===== src/rtl/cbu_updn_mod_counter_if.sv =====
// Bus bundle for the CBU up/down modulo counter: control inputs, load data,
// chaining carry and the count/flag outputs. Clock and clear are kept as
// plain ports on the counter itself.
interface cbu_updn_mod_counter_if #(
   parameter int WIDTH = 8
);
   logic             SD;
   logic             LOAD;
   logic [WIDTH-1:0] D;
   logic             EN;
   logic             CAI;
   logic             UP;
   logic             OVF_CLR;
   logic [WIDTH-1:0] Q;
   logic             CAO;
   logic             OVF;

   // Controller side: drives the counter controls, observes count and flags.
   modport master (
      output SD, LOAD, D, EN, CAI, UP, OVF_CLR,
      input  Q, CAO, OVF
   );

   // Counter side.
   modport slave (
      input  SD, LOAD, D, EN, CAI, UP, OVF_CLR,
      output Q, CAO, OVF
   );
endinterface


===== src/rtl/cbu_updn_mod_counter.sv =====
// Cascadable up/down modulo counter. Counts 0..MODULUS-1 in either direction,
// wraps or saturates at the terminal value, supports preset, clamped load and
// a sticky overflow flag. CAO is combinational so chained stages step on the
// same edge as the stage below them.
module cbu_updn_mod_counter #(
   parameter int              WIDTH    = 8,
   parameter longint unsigned MODULUS  = 256,
   parameter bit              SATURATE = 1'b0
) (
   input  logic                  CLK,
   input  logic                  CD,
   cbu_updn_mod_counter_if.slave bus
);

   // Largest legal count; also the terminal value when counting up.
   localparam logic [WIDTH-1:0] MAX_Q = WIDTH'(MODULUS - 64'd1);

   logic [WIDTH-1:0] term;
   logic [WIDTH-1:0] load_val;
   logic             stepping;
   logic             at_term;

   // Terminal value, step qualification and clamped load data.
   always_comb begin
      term     = bus.UP ? MAX_Q : '0;
      stepping = bus.EN && bus.CAI;
      at_term  = (bus.Q == term);
      load_val = (64'(bus.D) < MODULUS) ? bus.D : MAX_Q;
   end

   // Carry out: this stage is about to roll over (or attempt to) on the next edge.
   assign bus.CAO = stepping && at_term && !CD && !bus.SD && !bus.LOAD;

   // Count register and sticky overflow flag; CD > SD > LOAD > step > hold.
   // NOTE: the clear is sampled on the clock edge only, so it lives inside the
   // posedge-only sensitivity list rather than being an asynchronous branch.
   always_ff @(posedge CLK) begin
      if (CD) begin
         // NOTE: non-blocking assignments keep every register sampling the
         // pre-edge values, which chained stages and the OVF logic rely on.
         bus.Q   <= '0;
         bus.OVF <= 1'b0;
      end else begin
         if (bus.SD) begin
            bus.Q <= MAX_Q;
         end else if (bus.LOAD) begin
            bus.Q <= load_val;
         end else if (stepping) begin
            if (!at_term) begin
               bus.Q <= bus.UP ? bus.Q + WIDTH'(1) : bus.Q - WIDTH'(1);
            end else if (!SATURATE) begin
               bus.Q <= bus.UP ? '0 : MAX_Q;
            end
         end

         // A step taken at the terminal value sets the flag; set beats clear.
         if (!bus.SD && !bus.LOAD && stepping && at_term) begin
            bus.OVF <= 1'b1;
         end else if (bus.OVF_CLR) begin
            bus.OVF <= 1'b0;
         end
      end
   end

endmodule


===== src/flat_wrapper.sv =====
// flat-port wrapper written by rule: the top's interface ports become plain ports
module cbu_updn_mod_counter_flat 
#(
   parameter int              WIDTH    = 8,
   parameter longint unsigned MODULUS  = 256,
   parameter bit              SATURATE = 1'b0
)
  (CLK, CD, bus_SD, bus_LOAD, bus_D, bus_EN, bus_CAI, bus_UP, bus_OVF_CLR, bus_Q, bus_CAO, bus_OVF);
  cbu_updn_mod_counter_if #(.WIDTH(WIDTH)) bus_i ();
  input  logic CLK;
  input  logic CD;
  input wire logic [$bits(bus_i.SD)-1:0] bus_SD;
  input wire logic [$bits(bus_i.LOAD)-1:0] bus_LOAD;
  input wire logic [$bits(bus_i.D)-1:0] bus_D;
  input wire logic [$bits(bus_i.EN)-1:0] bus_EN;
  input wire logic [$bits(bus_i.CAI)-1:0] bus_CAI;
  input wire logic [$bits(bus_i.UP)-1:0] bus_UP;
  input wire logic [$bits(bus_i.OVF_CLR)-1:0] bus_OVF_CLR;
  output wire logic [$bits(bus_i.Q)-1:0] bus_Q;
  output wire logic [$bits(bus_i.CAO)-1:0] bus_CAO;
  output wire logic [$bits(bus_i.OVF)-1:0] bus_OVF;
  assign bus_i.SD = bus_SD;
  assign bus_i.LOAD = bus_LOAD;
  assign bus_i.D = bus_D;
  assign bus_i.EN = bus_EN;
  assign bus_i.CAI = bus_CAI;
  assign bus_i.UP = bus_UP;
  assign bus_i.OVF_CLR = bus_OVF_CLR;
  assign bus_Q = bus_i.Q;
  assign bus_CAO = bus_i.CAO;
  assign bus_OVF = bus_i.OVF;
  cbu_updn_mod_counter #(.WIDTH(WIDTH), .MODULUS(MODULUS), .SATURATE(SATURATE)) u_core (.CLK(CLK), .CD(CD), .bus(bus_i));
endmodule

===== config.mk =====
export PLATFORM = ihp-sg13g2
export DESIGN_NAME = cbu_updn_mod_counter_flat
export DESIGN_NICKNAME = d
export VERILOG_FILES = /design/src/rtl/cbu_updn_mod_counter_if.sv /design/src/rtl/cbu_updn_mod_counter.sv /design/src/flat_wrapper.sv
export SDC_FILE = /design/constraint.sdc
export NUM_CORES = 1
export LEC_CHECK = 0
export ABC_AREA = 0
export BUFFER_PORTS_ARGS = -buffer_cell sg13g2_buf_4
export CORE_MARGIN = 35
export CORE_UTILIZATION = 34
export CTS_BUF_LIST = sg13g2_buf_16
export DETAILED_ROUTE_END_ITERATION = 6
export SLEW_MARGIN = 20
export SYNTH_ARGS = -nofsm -noshare
export SYNTH_HDL_FRONTEND = slang
export SYNTH_SLANG_ARGS = --single-unit

===== constraint.sdc =====
create_clock -name CLK -period 1.8 [get_ports CLK]
set_clock_uncertainty 0.2 [all_clocks]
set_input_delay 0.18 -clock CLK [delete_from_list [all_inputs] [get_ports CLK]]
set_output_delay 0.18 -clock CLK [all_outputs]
set_load 0.02 [all_outputs]

==> results of run 1 <==
[how the worst min path moves through the flow]
stage,startpoint,end
floorplan,CD,u_core.bus.Q[0]
global placement,u_core.bus.OVF,u_core.bus.OVF
detailed placement,u_core.bus.OVF,u_core.bus.OVF
CTS,CD,u_core.bus.Q[1]
global route,CD,u_core.bus.Q[1]
finish,CD,u_core.bus.Q[1]
[power groups by stage]
stage                     clock network, mW  registers, mW  logic [mW]
after floorplan                           0          0.305      0.0555
after global placement                    0          0.300       0.103
after detailed placement                  0          0.301       0.105
after CTS                             0.322          0.299       0.106
after global routing                  0.329          0.301       0.114
final                                 0.316          0.299       0.105
[through the flow]
stage | total power [mW] | util, % | cell area (sq um) | hold WS (ps) | cells
global placement | 0.403 | 45.9 | 1760 | 105 | 129
CTS | 0.726 | 49.6 | 1900 | 10.9 | 133
floorplan | 0.361 | - | 1440 | 32.7 | 102
detailed placement | 0.406 | 45.9 | 1760 | 104 | 129
finish | 0.720 | 49.6 | 1900 | 12.6 | 133
global route | 0.744 | 49.6 | 1900 | 15.5 | 133
[placed cells by master, fill, tap and decap left out, types with 2 or more instances in the layout]
master     n
nand2b_1   3
and3_1     4
o21ai_1    8
nor2b_1    2
a21oi_1    7
nand3_1    3
dfrbpq_1   9
or3_1      2
nor4_2     2
nor2_1     7
tiehi      9
and2_1     3
buf_4     25
nor3_1     5
xnor2_1    3
buf_1      7
nand2_1    4
and4_1     4
nor4_1     2
buf_16     3
inv_1      5
a22oi_1    5
[area by class of cell]
class | instances | area, sq um | area share [%]
clock buffers | 3 | 136 | 7.16
clock inverters | 1 | 5.44 | 0.287
inverters | 4 | 21.8 | 1.15
multi-input cells | 75 | 816 | 43.0
flip-flops and latches | 9 | 441 | 23.2
tie cells | 9 | 65.3 | 3.44
repair buffers | 32 | 414 | 21.8
[worst max-delay path, stage by stage (launching register included)]
cell	delay, ps
dfrbpq_1	250
buf_1	140
and3_1	160
a22oi_1	90
nor4_2	180
buf_4	150
[sequential cells by signal, summed over array words and instances, names as in the netlist]
register	count
u_core.bus.Q	8
u_core.bus.OVF	1
[cells by family after synthesis]
group / synth area share (%)
flip-flops: 32.0
other: 0.527
multiplexers: 1.45
AND/OR/NAND/NOR: 37.8
XOR/XNOR: 4.22
buffers and inverters: 8.17
AO/OA/AOI/OAI: 15.8
[routing by layer]
layer   vias to the layer above  wire length (um)  share of wire, %
Metal5                        -                 0                 0
Metal2                      375              1740                50
Metal4                        0                91               2.6
Metal3                       12              1670                48
Metal1                      419                 -                 -
==> impl_metrics.env, run 1 <==
export IMPL_cts_htree_levels=1
export IMPL_postCtsSetupBuffers=0
export IMPL_finalWorstSetupSlack_ps=323
export IMPL_synth_most_common_cell="dfrbpq_1"
export IMPL_dr_pass1_iters=4
export IMPL_status="finished, final reports clean"
export IMPL_cap_violations=0
export IMPL_intPower_mw=0.582
export IMPL_fin_crit_sh_pct=82.1
export IMPL_grt_util_all_layers_pct=2.62
export IMPL_start_util_pct=35.9
export IMPL_clockRootBuffer="buf_16"
export IMPL_clock_path_buffers=2
export IMPL_n_tap_cell=0
export IMPL_routed_wl_um=3500
export IMPL_crit_fanout=7
export IMPL_die_x_um=134
export IMPL_routed_via_density=6.06
export IMPL_arrival_ps=1100
export IMPL_hp_class="in2reg"
export IMPL_syn_instance_count=94
export IMPL_p_clk_share_pct=43.9
export IMPL_vias=806
export IMPL_synthDistinctLibCells=33
export IMPL_grt_max_degree=9
export IMPL_syn_area_sq_um=1380
export IMPL_fin_crit_ps=1480
export IMPL_hpwl_um=2970
export IMPL_drc=0
export IMPL_p_sw_share_pct=19.2
export IMPL_switchingPower_mw=0.138
export IMPL_n_antenna_cell=0
export IMPL_final_hold_violation_count=0
export IMPL_crit_required_ps=1420
export IMPL_ys_seq_elements=9
export IMPL_worstReg2RegStart="u_core.bus.Q[0]"
export IMPL_ant_nets=0
export IMPL_top_usage_layer="Metal2"
export IMPL_rsz0062_at_grt="false"
export IMPL_gr_total_overflow=0
export IMPL_seqPwrFrac_pct=41.5
export IMPL_synthToLayoutAreaGrowth_pct=37.9
export IMPL_max_vdd_ir_drop_mv=3.09
export IMPL_placementRows=16
export IMPL_antenna_found_initial=0
export IMPL_slew_violations=0
export IMPL_critPathCaptureType="primary output"
export IMPL_leakage_nw=134
export IMPL_synthTopCellsByArea="dfrbpq_1 32%, o21ai_1 5.3%, a21oi_1 4.6%, and4_1 4.2%, a22oi_1 3.9%"
export IMPL_nets=150
export IMPL_endpoint="bus_CAO"
export IMPL_reg2reg_slack_ps=490
export IMPL_die_area_sq_um=17900
export IMPL_path_clk_slew_ps=20
export IMPL_grt_first_pass_wirelength_um=5220
export IMPL_post_synth_cell_area_avg_sq_um=14.7
export IMPL_fmax_mhz=677
export IMPL_cts_resized=0
export IMPL_pin_count=26
export IMPL_setup_tns_ps=0
export IMPL_core_sq_um=3830
export IMPL_worstSetupPathType="reg2out"
export IMPL_clk_latency_ps=120
export IMPL_ys_flop_type="dfrbpq_1"
export IMPL_startpoint_type="register"
export IMPL_die_h_um=134
export IMPL_hold_buffers=0
export IMPL_comb_power_share_pct=14.5
export IMPL_dp_slack_ps=446
export IMPL_place_gp_congestion=0.495
export IMPL_tritoncts="done"
export IMPL_grt_pass1_vias=816
export IMPL_ys_seq_area_share_pct=32.0
export IMPL_drv_fanout=0
export IMPL_wire_per_inst_um=26.3
export IMPL_clock_sinks=9
export IMPL_synth_top_area_cell="dfrbpq_1"
export IMPL_drive_gt1_share_pct=26.3
export IMPL_io_buffers=25
export IMPL_r2r_cells=5
export IMPL_drt_iter0_drc=47
export IMPL_synth_top_area_share_pct=32.0
export IMPL_r2r_end="u_core.bus.Q[7]"
export IMPL_worst_pin_slew_ps=205
export IMPL_worstSetupStartpoint="u_core.bus.Q[0]"
export IMPL_slew_headroom_pct=91.8
export IMPL_min_path_cells=2
export IMPL_ys_warn_count=1
export IMPL_fill_cells=227
export IMPL_use_metal2_pct=5.81
export IMPL_metal4_usage_pct=0
export IMPL_cts_buffers=3
export IMPL_synth_common_cells="9 x dfrbpq_1, 8 x o21ai_1, 7 x a21oi_1, 7 x nor2_1"
export IMPL_setup_viol_count_final=0
export IMPL_powerDensity_nw_per_um2=379
export IMPL_use_metal3_pct=4.77
Power figures use the tool's default switching activity.
==> run 2: changes to the inputs <==
==> constraint.sdc (replaced) <==
create_clock -name CLK -period 1.3 [get_ports CLK]
set_clock_uncertainty 0.2 [all_clocks]
set_input_delay 0.13 -clock CLK [delete_from_list [all_inputs] [get_ports CLK]]
set_output_delay 0.13 -clock CLK [all_outputs]
set_load 0.02 [all_outputs]
==> run 2 against run 1 <==
Highest routed layer unchanged. Cell area rose by 2.3%. Clock power up 41%. Sequential share of layout area down 0.24 points.
==> impl_metrics.env, run 2 (synthesis results as in run 1) <==
export IMPL_layout_common_cells="25 x buf_4, 9 x buf_1, 9 x tiehi, 8 x o21ai_1"
export IMPL_drc=0
export IMPL_clock_sinks=9
export IMPL_worstReg2RegStart="u_core.bus.Q[1]"
export IMPL_fin_crit_sh_pct=95.3
export IMPL_drt_metal2_wl_um=1810
export IMPL_critPathCaptureType="primary output"
export IMPL_gr_total_overflow=0
export IMPL_grt_util_all_layers_pct=2.71
export IMPL_start_util_pct=35.9
export IMPL_placementRows=16
export IMPL_antenna_found_initial=0
export IMPL_holdPathEnd="u_core.bus.Q[3]"
export IMPL_die_area_sq_um=17900
export IMPL_placed_cell_area_sq_um=1770
export IMPL_crit_buf_inv=1
export IMPL_path_cells="and3_1 -> a22oi_1 -> nor4_2 -> buf_4"
export IMPL_largestRegisters="u_core.bus.Q (8), u_core.bus.OVF (1)"
export IMPL_dp_slack_ps=129
export IMPL_fin_crit_ps=1240
export IMPL_finalWorstSetupSlack_ps=60.6
export IMPL_crit_fanout=6
export IMPL_setup_viol_count_final=0
export IMPL_pin_count=26
export IMPL_grt_first_pass_wirelength_um=5210
export IMPL_startpoint_type="register"
export IMPL_clock_path_buffers=2
export IMPL_cp_slowest_cell="dfrbpq_1"
export IMPL_routed_wl_metal3_um=1660
export IMPL_cts_htree_levels=1
export IMPL_slew_violations=0
export IMPL_reg2reg_slack_ps=140
export IMPL_tritoncts="done"
export IMPL_synthToLayoutAreaGrowth_pct=41.1
export IMPL_postCtsSetupBuffers=0
export IMPL_cts_buffers=3
export IMPL_io_buffers=25
export IMPL_holdWs_ps=12.1
export IMPL_n_tap_cell=0
export IMPL_fin_cells=136
export IMPL_largest_register_ffs=8
export IMPL_min_from="bus_D[3]"
export IMPL_hp_class="in2reg"
export IMPL_rsz0062_at_grt="false"
export IMPL_r2r_end="u_core.bus.Q[7]"
export IMPL_fmax_mhz=807
export IMPL_routed_wl_um=3550
export IMPL_min_path_cells=3
export IMPL_clk_latency_ps=120
export IMPL_crit_required_ps=970
export IMPL_regMostFlops="u_core.bus.Q"
export IMPL_ant_nets=0
export IMPL_leakage_nw=133
export IMPL_top_layer="Metal4"
export IMPL_arrival_ps=910
export IMPL_dr_pass1_iters=4
export IMPL_cap_violations=0
export IMPL_worstSetupPathType="reg2out"
export IMPL_setup_tns_ps=0
export IMPL_wire_per_inst_um=26.1
export IMPL_cp_top_family="simple AND/OR/NAND/NOR gates"
export IMPL_die_h_um=134
export IMPL_powerDensity_nw_per_um2=520
export IMPL_nets=153
export IMPL_total_power_mw=1.01
export IMPL_final_common_cell="buf_4"
export IMPL_core_sq_um=3830
export IMPL_grt_max_degree=9
export IMPL_hpwl_um=2970
export IMPL_placedCellCount=131
export IMPL_vias=793
export IMPL_die_x_um=134
export IMPL_worst_pin_slew_ps=174
export IMPL_status="finished, final reports clean"
export IMPL_max_vdd_ir_drop_mv=2.79
export IMPL_fill_cells=220
export IMPL_metal4_length_um=76
export IMPL_final_util_pct=50.7
export IMPL_cpPeakStageDelay_ps=230
export IMPL_drv_fanout=0
export IMPL_grt_pass1_vias=813
export IMPL_slew_headroom_pct=93.1
export IMPL_n_antenna_cell=0
export IMPL_drive_gt1_share_pct=28.7
export IMPL_drt_iter0_drc=44
export IMPL_place_gp_congestion=0.495
export IMPL_final_hold_violation_count=0
export IMPL_routed_via_density=5.83
export IMPL_finalInstanceArea_sq_um=1940
export IMPL_clockRootBuffer="buf_16"
export IMPL_r2r_cells=4
export IMPL_path_clk_slew_ps=20
==> run 2: changes by cell type in the layout (fill, tap and decap cells not counted) <==
cell           change
dfrbpq_1           -3
dfrbpq_2           +3
buf_1              +2
dlygate4sd3_1      +1
nor3_1             -1
nor3_2             +1
==> run 2: layer usage <==
metal,global-route usage (%),vias to the layer above
Metal4,0,0
Metal2,6.56,350
Metal1,-,427
Metal5,0,-
Metal3,4.49,16
==> run 2: worst register-to-register path: stages (launching register included) <==
cell and delay, ps:
dfrbpq_1 220, nor4_2 210, a22oi_1 140, o21ai_1 110
and4_1 160
==> run 2: report_power, final <==
group / switching (mW) / internal, mW / total [mW]
combinational: 0.0711 / 0.0773 / 0.148
clock: 0.109 / 0.338 / 0.447
sequential: 0.0201 / 0.396 / 0.416
==> run 2: worst max path at each step <==
stage | slack [ps] | start | depth (start not counted) | endpoint
after floorplan | 20 | u_core.bus.Q[0] | 5 | u_core.bus.OVF
after global placement | 130 | u_core.bus.Q[0] | 5 | u_core.bus.Q[2]
after detailed placement | 130 | u_core.bus.Q[2] | 4 | bus_CAO
after CTS | 5 | u_core.bus.Q[1] | 4 | bus_CAO
after global routing | 4 | u_core.bus.Q[4] | 4 | bus_CAO
final | 60 | u_core.bus.Q[1] | 4 | bus_CAO
==> run 2: area by class of cell <==
class	count	area (sq um)	area share, %
multi-input cells	75	824	42.4
flip-flops and latches	9	446	23.0
repair buffers	35	445	22.9
clock buffers	3	136	7.00
tie cells	9	65.3	3.36
inverters	4	21.8	1.12
clock inverters	1	5.44	0.280
==> run 2: what timing repair did <==
action,in CTS,in global routing
setup endpoints to repair,1,1
resized for setup,1,3
hold endpoints to repair,2,0
hold buffers,1,0
pin swaps,0,1
==> run 3: changes to the inputs <==
--- a/config.mk
+++ b/config.mk
@@ -5,12 +5,13 @@
 export SDC_FILE = /design/constraint.sdc
 export NUM_CORES = 1
 export LEC_CHECK = 0
-export ABC_AREA = 0
+export ABC_AREA = 1
 export BUFFER_PORTS_ARGS = -buffer_cell sg13g2_buf_4
 export CORE_MARGIN = 35
 export CORE_UTILIZATION = 34
 export CTS_BUF_LIST = sg13g2_buf_16
 export DETAILED_ROUTE_END_ITERATION = 6
+export PLACE_DENSITY = 0.7
 export SLEW_MARGIN = 20
 export SYNTH_ARGS = -nofsm -noshare
 export SYNTH_HDL_FRONTEND = slang
==> run 3 against run 2 <==
Final cell count grew 20%. Non-clock buffer count increased by 10. Sequential power up 1%. Clock-buffer cell count is the same. Clock power is 0.9% lower. Critical path type unchanged. Largest cell class unchanged.
==> impl_metrics.env, run 3 <==
export IMPL_io_buffers=25
export IMPL_dr_pass1_iters=4
export IMPL_leakage_nw=125
export IMPL_grt_max_degree=9
export IMPL_synth_top_area_cell="dfrbpq_1"
export IMPL_regMostFlops="u_core.bus.Q"
export IMPL_routed_via_density=5.44
export IMPL_tritoncts="done"
export IMPL_syn_area_sq_um=1370
export IMPL_worst_pin_slew_ps=164
export IMPL_wire_per_inst_um=23.1
export IMPL_setup_viol_count_final=0
export IMPL_clockRootBuffer="buf_16"
export IMPL_arrival_ps=940
export IMPL_slew_violations=0
export IMPL_largest_register_ffs=8
export IMPL_die_x_um=134
export IMPL_grt_first_pass_wirelength_um=5790
export IMPL_critPathCaptureType="primary output"
export IMPL_place_gp_congestion=0.500
export IMPL_fin_crit_ps=1270
export IMPL_finalInstanceArea_sq_um=2070
export IMPL_layout_common_cells="25 x buf_4, 18 x a21oi_1, 17 x buf_1, 15 x inv_1, 11 x o21ai_1"
export IMPL_drt_iter0_drc=25
export IMPL_ys_seq_area_share_pct=32.1
export IMPL_vias=886
export IMPL_crit_required_ps=970
export IMPL_ant_nets=0
export IMPL_synthToLayoutAreaGrowth_pct=50.7
export IMPL_grt_pass1_vias=898
export IMPL_synth_top_area_share_pct=32.1
export IMPL_cap_violations=0
export IMPL_start_util_pct=35.8
export IMPL_clk_latency_ps=120
export IMPL_fin_cells=163
export IMPL_startpoint_type="register"
export IMPL_cp_slowest_cell="dfrbpq_2"
export IMPL_placementRows=16
export IMPL_clock_path_buffers=2
export IMPL_die_h_um=134
export IMPL_grt_util_all_layers_pct=2.93
export IMPL_n_antenna_cell=0
export IMPL_max_vdd_ir_drop_mv=2.01
export IMPL_synthTopCellsByArea="dfrbpq_1 32%, a21oi_1 12%, o21ai_1 7.3%, inv_1 6.3%, a221oi_1 4.2%"
export IMPL_status="finished, final reports clean"
export IMPL_ys_warn_count=1
export IMPL_ys_flop_type="dfrbpq_1"
export IMPL_drc=0
export IMPL_placedCellCount=148
export IMPL_largestRegisters="u_core.bus.Q (8), u_core.bus.OVF (1)"
export IMPL_nets=180
export IMPL_crit_fanout=3
export IMPL_fmax_mhz=789
export IMPL_hp_class="in2reg"
export IMPL_synth_most_common_cell="a21oi_1"
export IMPL_placed_cell_area_sq_um=1820
export IMPL_worstSetupPathType="reg2out"
export IMPL_gr_total_overflow=0
export IMPL_fin_crit_sh_pct=97.6
export IMPL_cts_buffers=3
export IMPL_drive_gt1_share_pct=30.1
export IMPL_cts_htree_levels=1
export IMPL_synth_common_cells="18 x a21oi_1, 16 x inv_1, 11 x o21ai_1"
export IMPL_pin_count=26
export IMPL_core_sq_um=3830
export IMPL_antenna_found_initial=0
export IMPL_final_hold_violation_count=0
export IMPL_powerDensity_nw_per_um2=529
export IMPL_drv_fanout=0
export IMPL_setup_tns_ps=0
export IMPL_rsz0062_at_grt="true"
export IMPL_n_tap_cell=0
export IMPL_hpwl_um=2990
export IMPL_path_clk_slew_ps=20
export IMPL_routed_wl_um=3770
export IMPL_die_area_sq_um=17800
export IMPL_post_synth_cell_area_avg_sq_um=12.7
export IMPL_fill_cells=228
export IMPL_clock_sinks=9
export IMPL_slew_headroom_pct=93.4
export IMPL_ys_seq_elements=9
export IMPL_syn_instance_count=108
export IMPL_final_common_cell="buf_4"
export IMPL_path_cells="inv_4 -> nor2_2 -> buf_1 -> nor2b_2 -> nand4_1 -> nor3_2 -> buf_4"
export IMPL_cpPeakStageDelay_ps=190
export IMPL_synthDistinctLibCells=23
[run 3: power by group]
group	total [mW]	internal, mW	switching (mW)
Clock	0.443	0.338	0.105
Sequential	0.420	0.403	0.0164
Combinational	0.233	0.110	0.123
[run 3: logic make-up after synthesis]
family | count (synthesis) | share of synthesized area [%]
other cells | 1 | 0.528
buf+inv | 19 | 10.7
simple gates | 39 | 25.9
xor+xnor | 5 | 5.28
compound gates | 35 | 25.5
flops | 9 | 32.1
[run 3: path summary, 6_finish.rpt]
check | slack (ps) | endpoint | cells past startpoint | from
max reg2reg | 60 | u_core.bus.Q[6] | 10 | u_core.bus.Q[1]
max | 30 | bus_CAO | 7 | u_core.bus.Q[1]
min reg2reg | 110 | u_core.bus.OVF | 2 | u_core.bus.OVF
min | 20 | u_core.bus.OVF | 3 | bus_OVF_CLR
[run 3: through the flow]
stage / worst slack (ps) / hold WS (ps) / total power, mW / util [%]
finish: 31.8 / 23.6 / 1.10 / 54.0
detailed placement: -2.57 / 86.5 / 0.631 / 47.4
global route: -51.6 / 35.0 / 1.15 / 54.0
global placement: 6.33 / 86.0 / 0.628 / 47.4
CTS: 6.81 / 23.1 / 1.09 / 52.4
floorplan: 81.1 / -14.2 / 0.543 / -
[run 3: area by class of cell]
| class | instances | area [sq um] | share of cell area, % |
|---|---|---|---|
| Multi-Input combinational cell | 79 | 793 | 38.3 |
| Timing Repair Buffer | 45 | 521 | 25.2 |
| Clock buffer | 3 | 136 | 6.57 |
| Sequential cell | 9 | 448 | 21.6 |
| Clock inverter | 1 | 5.44 | 0.263 |
| Inverter | 17 | 102 | 4.91 |
| Tie cell | 9 | 65.3 | 3.16 |
[run 3: critical path, delay by kind of cell, from the launching register on]
family                 cells  cell delay [ps]
buffers and inverters      3              230
flip-flops                 1              190
AND/OR/NAND/NOR            4              380
[run 3: timing repair]
action | CTS | global route
setup endpoints to repair | 1 | 5
hold endpoints to repair | 4 | 0
pin swaps | 4 | 10
setup buffers | 4 | 7
hold buffers | 1 | 0
resized for setup | 2 | 8
[run 3: layer usage]
layer | GRT usage [%] | vias to the layer above | wire, um
Metal5 | 0 | - | 0
Metal1 | - | 476 | -
Metal3 | 4.71 | 30 | 1720
Metal4 | 0 | 0 | 110
Metal2 | 7.29 | 380 | 1950
